<file path="src/rtl/ecap5_dwbgpio.sv">
// Wishbone pipelined GPIO slave: output register with set/clear aliases,
// synchronized + debounced inputs, sticky rising-edge event flags and an
// interrupt line. Single-cycle response, never stalls.
module ecap5_dwbgpio #(
    parameter int NB_OUTPUTS      = 2,
    parameter int NB_INPUTS       = 2,
    parameter int DEBOUNCE_CYCLES = 16
) (
    input  logic                  clk_i,
    input  logic                  rst_i,
    input  logic [31:0]           wb_adr_i,
    input  logic [31:0]           wb_dat_i,
    output logic [31:0]           wb_dat_o,
    input  logic [3:0]            wb_sel_i,
    input  logic                  wb_we_i,
    input  logic                  wb_stb_i,
    input  logic                  wb_cyc_i,
    output logic                  wb_ack_o,
    output logic                  wb_stall_o,
    output logic [NB_OUTPUTS-1:0] gpio_o,
    input  logic [NB_INPUTS-1:0]  gpio_i,
    output logic                  irq_o
);

    localparam int CW = $clog2(DEBOUNCE_CYCLES + 1);
    localparam logic [CW-1:0] CNT_LAST = CW'(DEBOUNCE_CYCLES - 1);

    localparam logic [2:0] REG_OUT     = 3'd0;
    localparam logic [2:0] REG_OUT_SET = 3'd1;
    localparam logic [2:0] REG_OUT_CLR = 3'd2;
    localparam logic [2:0] REG_IN      = 3'd3;
    localparam logic [2:0] REG_EVT     = 3'd4;
    localparam logic [2:0] REG_IRQ_EN  = 3'd5;

    logic                  req;
    logic                  wr;
    logic [2:0]            reg_sel;
    logic [31:0]           byte_mask;
    logic [NB_OUTPUTS-1:0] out_mask;
    logic [NB_INPUTS-1:0]  in_mask;
    logic [31:0]           rdata;

    logic                  ack_q;
    logic [31:0]           dat_q;
    logic [NB_OUTPUTS-1:0] out_q,    out_d;
    logic [NB_INPUTS-1:0]  irq_en_q, irq_en_d;
    logic [NB_INPUTS-1:0]  evt_q,    evt_d;
    logic                  irq_q;

    logic [NB_INPUTS-1:0]  sync1_q, sync2_q;
    logic [NB_INPUTS-1:0]  deb_q,   deb_d;
    logic [NB_INPUTS-1:0]  deb_prev_q;
    logic [CW-1:0]         cnt_q [NB_INPUTS];
    logic [CW-1:0]         cnt_d [NB_INPUTS];

    logic                  unused_ok;

    assign req     = wb_cyc_i & wb_stb_i;
    assign wr      = req & wb_we_i;
    assign reg_sel = wb_adr_i[4:2];

    // Expand byte enables to a per-bit write mask.
    always_comb begin
        for (int b = 0; b < 4; b++) begin
            byte_mask[b*8 +: 8] = {8{wb_sel_i[b]}};
        end
    end

    assign out_mask = byte_mask[NB_OUTPUTS-1:0];
    assign in_mask  = byte_mask[NB_INPUTS-1:0];

    // Read mux over the pre-edge register state; unmapped bits read as 0.
    always_comb begin
        // NOTE: every always_comb output gets a default first, so no path leaves it unassigned and no latch is inferred.
        rdata = '0;
        case (reg_sel)
            REG_OUT:    rdata[NB_OUTPUTS-1:0] = out_q;
            REG_IN:     rdata[NB_INPUTS-1:0]  = deb_q;
            REG_EVT:    rdata[NB_INPUTS-1:0]  = evt_q;
            REG_IRQ_EN: rdata[NB_INPUTS-1:0]  = irq_en_q;
            default:    rdata = '0;
        endcase
    end

    // Register writes; a new rising debounced edge overrides a same-cycle W1C.
    always_comb begin
        out_d    = out_q;
        irq_en_d = irq_en_q;
        evt_d    = evt_q;
        if (wr) begin
            case (reg_sel)
                REG_OUT:     out_d    = (out_q & ~out_mask) | (wb_dat_i[NB_OUTPUTS-1:0] & out_mask);
                REG_OUT_SET: out_d    = out_q | (wb_dat_i[NB_OUTPUTS-1:0] & out_mask);
                REG_OUT_CLR: out_d    = out_q & ~(wb_dat_i[NB_OUTPUTS-1:0] & out_mask);
                REG_EVT:     evt_d    = evt_q & ~(wb_dat_i[NB_INPUTS-1:0] & in_mask);
                REG_IRQ_EN:  irq_en_d = (irq_en_q & ~in_mask) | (wb_dat_i[NB_INPUTS-1:0] & in_mask);
                default:     ;
            endcase
        end
        evt_d = evt_d | (deb_q & ~deb_prev_q);
    end

    // Debounce: count cycles of disagreement, flip once it has lasted long enough.
    always_comb begin
        deb_d = deb_q;
        for (int i = 0; i < NB_INPUTS; i++) begin
            cnt_d[i] = '0;
            if (sync2_q[i] != deb_q[i]) begin
                if (cnt_q[i] == CNT_LAST) begin
                    deb_d[i] = ~deb_q[i];
                end else begin
                    cnt_d[i] = cnt_q[i] + 1'b1;
                end
            end
        end
    end

    // Bus response and register state.
    always_ff @(posedge clk_i) begin
        if (rst_i) begin
            // NOTE: sequential state uses non-blocking assignments so every flop samples pre-edge values.
            ack_q    <= 1'b0;
            dat_q    <= '0;
            out_q    <= '0;
            irq_en_q <= '0;
            evt_q    <= '0;
            irq_q    <= 1'b0;
        end else begin
            ack_q    <= req;
            dat_q    <= req ? rdata : '0;
            out_q    <= out_d;
            irq_en_q <= irq_en_d;
            evt_q    <= evt_d;
            irq_q    <= |(evt_q & irq_en_q);
        end
    end

    // Input synchronizer, debounced value and per-bit counters.
    always_ff @(posedge clk_i) begin
        if (rst_i) begin
            sync1_q    <= '0;
            sync2_q    <= '0;
            deb_q      <= '0;
            deb_prev_q <= '0;
            // NOTE: the counter array is a handful of flops, not a RAM, so it is cleared on reset like any other state.
            for (int i = 0; i < NB_INPUTS; i++) begin
                cnt_q[i] <= '0;
            end
        end else begin
            sync1_q    <= gpio_i;
            sync2_q    <= sync1_q;
            deb_q      <= deb_d;
            deb_prev_q <= deb_q;
            for (int i = 0; i < NB_INPUTS; i++) begin
                cnt_q[i] <= cnt_d[i];
            end
        end
    end

    // A pending response is dropped while reset is asserted.
    assign wb_ack_o   = ack_q & ~rst_i;
    assign wb_dat_o   = rst_i ? 32'd0 : dat_q;
    assign wb_stall_o = 1'b0;
    assign gpio_o     = out_q;
    assign irq_o      = irq_q;

    // Address bits outside [4:2] and data bits above NB_* are intentionally ignored.
    assign unused_ok = ^{wb_adr_i[31:5], wb_adr_i[1:0], wb_dat_i, byte_mask};

endmodule

</file>
<file path="config.mk">
export PLATFORM = asap7
export DESIGN_NAME = ecap5_dwbgpio
export DESIGN_NICKNAME = d
export VERILOG_FILES = /design/src/rtl/ecap5_dwbgpio.sv
export SDC_FILE = /design/constraint.sdc
export NUM_CORES = 1
export LEC_CHECK = 0
export BUFFER_PORTS_ARGS = -buffer_cell BUFx2_ASAP7_75t_R
export CORE_ASPECT_RATIO = 0.5
export CORE_MARGIN = 1.2
export CORE_UTILIZATION = 45
export CORNER = BC
export DETAILED_ROUTE_END_ITERATION = 7
export GPL_ROUTABILITY_DRIVEN = 0
export PLACE_DENSITY_LB_ADDON = 0.05
export SKIP_LAST_GASP = 1
export SLEW_MARGIN = 30
export SYNTH_ARGS = -nofsm -noshare
export SYNTH_HDL_FRONTEND = slang
export SYNTH_SLANG_ARGS = --single-unit
</file>
<file path="constraint.sdc">
# times in ps, capacitances in fF
create_clock -name clk_i -period 240 [get_ports clk_i]
set_clock_uncertainty 20 [all_clocks]
set_input_delay 36 -clock clk_i [delete_from_list [all_inputs] [get_ports clk_i]]
set_output_delay 36 -clock clk_i [all_outputs]
set_load 0.5 [all_outputs]
</file>
### After elaboration in Yosys (flattened, before gate mapping)

Memories as Yosys holds them, arrays and structs flattened.
Index checks and enable logic that the tools add are counted.

| word-level totals | value |
|---|---|
| flip-flop bits (word level) | 48 |
| memory bits (writable) | 10 |
| input port bits | 75 |
| output and inout port bits | 37 |
| word-level logic and storage cells | 69 |
| memories kept | 1 |

| cells by class | value |
|---|---|
| add/subtract/negate cells | 2 |
| eq/ne operators | 9 |
| multiplexer cells | 14 |
| bitwise gates (word level) | 23 |
| reductions and logical operators | 8 |

Memory list:

| name | words | bits a word | read ports | clocked after memory_dff | wr ports | line | source |
|---|---|---|---|---|---|---|---|
| cnt_q | 2 | 5 | 2 | 0 | 2 | 53 | `logic [CW-1:0] cnt_q [NB_INPUTS];` |

Operators by type and width:

| cell | number |
|---|---|
| two-way mux 32 bit | 1 |
| two-way mux 5 bit | 6 |
| AND 2 bit | 7 |
| adder 5 x 1 -> 5 bit, second input constant | 2 |
| == test 5 x 4 -> 1 bit, second input constant | 2 |
| OR 2 bit | 4 |
| one-hot mux 2 bit (4 select lines) | 1 |
| AND reduction 2 bit | 4 |
| == test 3 x 2 -> 1 bit, second input constant | 2 |
| == test 3 bit, second input constant | 2 |
| inverter 2 bit | 3 |
| one-hot mux 2 bit (3 select lines) | 1 |
| two-way mux 2 bit | 2 |
| inverter 1 bit | 4 |
| OR reduction 2 bit | 2 |
| AND 1 bit | 3 |
| == test 3 x 1 -> 1 bit, second input constant | 1 |
| zero test 3 bit | 1 |
| two-way mux 1 bit | 3 |
| nonzero test 3 bit | 1 |
| inequality test 1 bit | 2 |
| OR 1 bit | 2 |

### Logic depth before layout (Yosys ltp)

| depth | value |
|---|---|
| depth in word-level cells | 6 |
| gate-level depth with buffers | 5 |
| mapped depth without buffers | 4 |

### Worst setup path before layout

Ideal clock, no wire load.

| timing path | value |
|---|---|
| kind | input to register |
| start | input port wb_adr_i[2] |
| end | register irq_en_q[1] |
| setup time | 15.2 ps |
| arrival time | 123.5 ps |
| required time | 204.8 ps |
| path slack | 81.3 ps |
| stages on the path | 5 |
| path buffers | 1 |
| cell sequence | BUFx4f -> INVx2 -> OR5x1 -> NAND2x1 -> OA211x2 |

| between the ends | value |
|---|---|
| cells in the longest elaborated chain, start to end | 2 |

RTL lines:

| what | line | source |
|---|---|---|
| from (decl) | 11 | `input logic [31:0] wb_adr_i,` |
| == test 3 bit | 91 | `case (reg_sel)` |
| AND reduction 2 bit (no source line) | -- |  |
| to (signal assigned) | 132 | `irq_en_q <= irq_en_d;` |
| to (decl) | 46 | `logic [NB_INPUTS-1:0] irq_en_q, irq_en_d;` |

No other way between the ends.
A chain may end at the register's enable or synchronous reset.

### Worst setup path after layout

| timing path | value |
|---|---|
| start | register out_q[0] (netlist: gpio_o[0]) |
| end | output port gpio_o[0] |

RTL lines:

| what | line | source |
|---|---|---|
| from (decl) | 45 | `logic [NB_OUTPUTS-1:0] out_q, out_d;` |
| from (signal assigned) | 131 | `out_q <= out_d;` |
| to (decl) | 20 | `output logic [NB_OUTPUTS-1:0] gpio_o,` |

No word-level cell between the ends.

==> PnR_summary.wiki <==
{| class="wikitable"
! Metric !! Value
|-
| Starting Density || 0.4883
|-
| DRT antenna net count || 0
|-
| Fill cell total of the finished layout || 225
|-
| Tightest slew margin relative to the limit || 0.8772
|-
| Clock Pin Slew Worst Setup and Hold Paths || 36 ps
|-
| Commonest cells in the synthesized netlist || BUFx2_ASAP7_75t_R (32), DFFHQNx1_ASAP7_75t_R (28), AND3x1_ASAP7_75t_R (15), INVx1_ASAP7_75t_R (13), OR3x1_ASAP7_75t_R (10)
|-
| Post-route DRC violation count || 0
|-
| Die span in y || 7.052 um
|-
| Detailed-routing iteration count for the pre-antenna-repair pass || 3
|-
| Cell breakdown of the critical path || INVx1 > BUFx2
|-
| Clock root buffer || BUFx2_ASAP7_75t_R
|-
| Hold Vio Cnt, Final || 0
|-
| Pin count of the biggest net entering global routing || 20
|-
| Placed wire-length estimate || 245.2 um
|-
| Worst path required time || 184 ps
|-
| Maximum buffer depth of the clock tree || 2
|-
| Gates resized, CTS repair || 0
|-
| Count leader, synth || BUFx2_ASAP7_75t_R
|-
| Tightest Hold Check Type || in -> reg
|-
| Post-Layout Cell Count || 214
|-
| Wire length per cell || 1.444 um
|-
| Maximum Capacitance Violations || 0
|-
| Portion of the post-synthesis area used by sequential elements || 0.4192
|-
| Layout Area Growth over Synthesis || 9.206%
|-
| Sort of element at the start of the critical path || register
|-
| Crit path arrival time || 106 ps
|-
| Top cells by area in the synthesized netlist || DFFHQNx1_ASAP7_75t_R (42%), BUFx2_ASAP7_75t_R (12%), AND3x1_ASAP7_75t_R (6.7%)
|-
| Via density per instance || 5.664
|-
| Horizontal die dimension || 11.70 um
|-
| Global router's overall resource usage || 0.04781
|-
| Die area || 82.54 um2
|-
| Final setup viols || 0
|-
| Syn avg cell area || 0.1249 um2
|-
| Actual transition at the worst max-transition pin || 39.31 ps
|-
| Kind of cell with the highest combined delay on the critical path || flip-flops
|-
| Number of placement rows || 16
|-
| Top flip-flop cell by instance count after synthesis || DFFHQNx1_ASAP7_75t_R
|-
| I/O Pins || 112
|-
| Share of synthesized flip-flops with an asynchronous set or reset || 0
|-
| Cell type of the slowest stage on the worst timing path || DFFHQNx1_ASAP7_75t_R
|-
| Leakage dissipation || 11.83 nW
|-
| Ratio of total power to cell area || 13,210 mW/mm2
|-
| Type of element capturing the critical path || output pin
|-
| Depth of the CTS H-tree || 1
|-
| Post-synthesis cell type count || 26
|-
| Core Area || 39.89 um2
|-
| Ratio of cells with drive above 1 in the final layout || 0.2857
|-
| Layout net count || 258
|-
| Number of buffer and inverter instances along the worst setup path || 2
|-
| Crit path max fanout || 2
|-
| Clock buffer count from CTS || 3
|-
| Number of DRC markers after the initial detailed-route iteration || 32
|-
| Final routed wirelength across all metal layers || 309 um
|-
| Max Slew Vio Count || 0
|-
| FMAX || 6155 MHz
|-
| Total of buffers placed on input and output ports || 18
|-
| RSZ-0062 raised after global routing || false
|-
| Number of global-route vias before repair || 1,183
|-
| Share of Yosys cell area claimed by the top area cell type || 0.4192
|-
| Worst ir drop on vdd || 4139 uV
|-
| Number of instances in the synthesized netlist || 156
|-
| Syn Std Cell Area || 19.48 um2
|-
| Outcome || complete, no violations
|-
| Total congestion overflow after global routing || 0
|-
| Total via count after detailed routing || 1,212
|-
| Biggest cell delay along the critical path || 44 ps
|-
| Cell taking the most area after synthesis || DFFHQNx1_ASAP7_75t_R
|-
| TritonCTS clock tree || built
|-
| Setup Crit Path Kind || reg -> out
|-
| Count of synthesis-stage warnings from yosys || 1
|-
| Register bit total from synthesis || 28
|-
| Fin Setup TNS || 0 ps
|-
| Global-route wire length before repair || 516 um
|-
| Period Utilization, post-route || 0.6770
|-
| Sinks on Clock Net || 28
|-
| Antenna cell count || 0
|-
| Worst-Skew Late Latency || 38 ps
|-
| DP Cell Count || 201
|-
| Final critical-path required period || 162.5 ps
|}
[worst reg2reg max path, stage delays in order, from the launching register on]
cell and delay (ps):
DFFHQNx1_ASAP7_75t_R 52, OR3x1_ASAP7_75t_R 31, OR2x2_ASAP7_75t_R 24, OAI21x1_ASAP7_75t_R 10, AND3x1_ASAP7_75t_R 18
[final timing paths]
check,slack [ps],cells after the start,start,endpoint
min reg2reg,15,1,sync1_q[1],sync2_q[1]
max,78,2,gpio_o[0],gpio_o[0]
max reg2reg,80,4,cnt_q[0][5],deb_q[1]
min,3,3,rst_i,sync2_q[1]
[layer usage]
metal / part of all wire / global-route usage / up-vias / routed length, um
M7: 0 / 0 / - / 0
M6: 0 / 0 / 0 / 0
M5: 0.036 / 0.01503 / 0 / 11
M4: 0.17 / 0.04010 / 11 / 54
M3: 0.37 / 0.08074 / 80 / 115
M2: 0.41 / 0.1007 / 615 / 127
M1: - / - / 506 / -
[cell type report]
type	count	area, um2	share of cell area
sequential	28	8.165	0.3838
tie	31	1.356	0.06374
clock inverter	1	0.07290	0.003427
multi-input combinational	76	7.786	0.3660
tap	32	0.9331	0.04387
inverter	16	0.7727	0.03633
clock buffer	3	0.2187	0.01028
timing repair buffer	27	1.968	0.09253
[cell families after synthesis]
logic type	synth area share
and+or+nand+nor	0.2507
buffers and inverters	0.1789
DFF	0.4192
AOI/OAI and AO/OA	0.1070
xor gates and xnor gates	0.04192
other	0.002246
[report_power, final]
group / internal, mW / switching [mW] / total (mW)
logic: 0.0122 / 0.0165 / 0.0287
clock network: 0.0198 / 0.0543 / 0.0741
registers: 0.177 / 0.00145 / 0.178
[what timing repair did]
| item | CTS | global route |
|---|---|---|
| hold endpoints to repair | 11 | 0 |
| setup buffers | 0 | 0 |
| hold buffers | 9 | 0 |
[metrics by stage]
stage	power (mW)	worst slack [ps]	hold slack [ps]	instance area, um2	util
after floorplan	0.2149	81.31	12.65	20.79	-
final	0.2810	77.52	3.367	21.27	0.5333
after detailed placement	0.2100	67.05	13.14	20.32	0.5095
after global routing	0.2909	72.16	2.542	21.27	0.5333
after CTS	0.2817	76.48	2.491	21.27	0.5333
after global placement	0.2099	67.08	13.08	20.32	0.5095
[cells in the final DEF (no fill, tap or decap), drive strengths merged, types with 2 or more instances in the layout]
master	n
OA21	3
OR3	10
INV	17
OA222	2
AND2	5
NOR2	9
OR4	2
DFFHQN	28
NAND2	7
XOR2	4
AO32	4
BUF	30
OAI21	5
OA211	2
TIELO	31
AND4	2
AND3	15
OR2	2
[sequential cells by signal, summed over array words and instances (netlist names)]
| name | cells |
|---|---|
| evt_q | 2 |
| sync1_q | 2 |
| gpio_o | 2 |
| cnt_q | 10 |
| ack_q | 1 |
| deb_q | 2 |
| irq_o | 1 |
| sync2_q | 2 |
| deb_prev_q | 2 |
| dat_q | 2 |
| irq_en_q | 2 |
No activity file was read; power rests on OpenSTA's default activity.
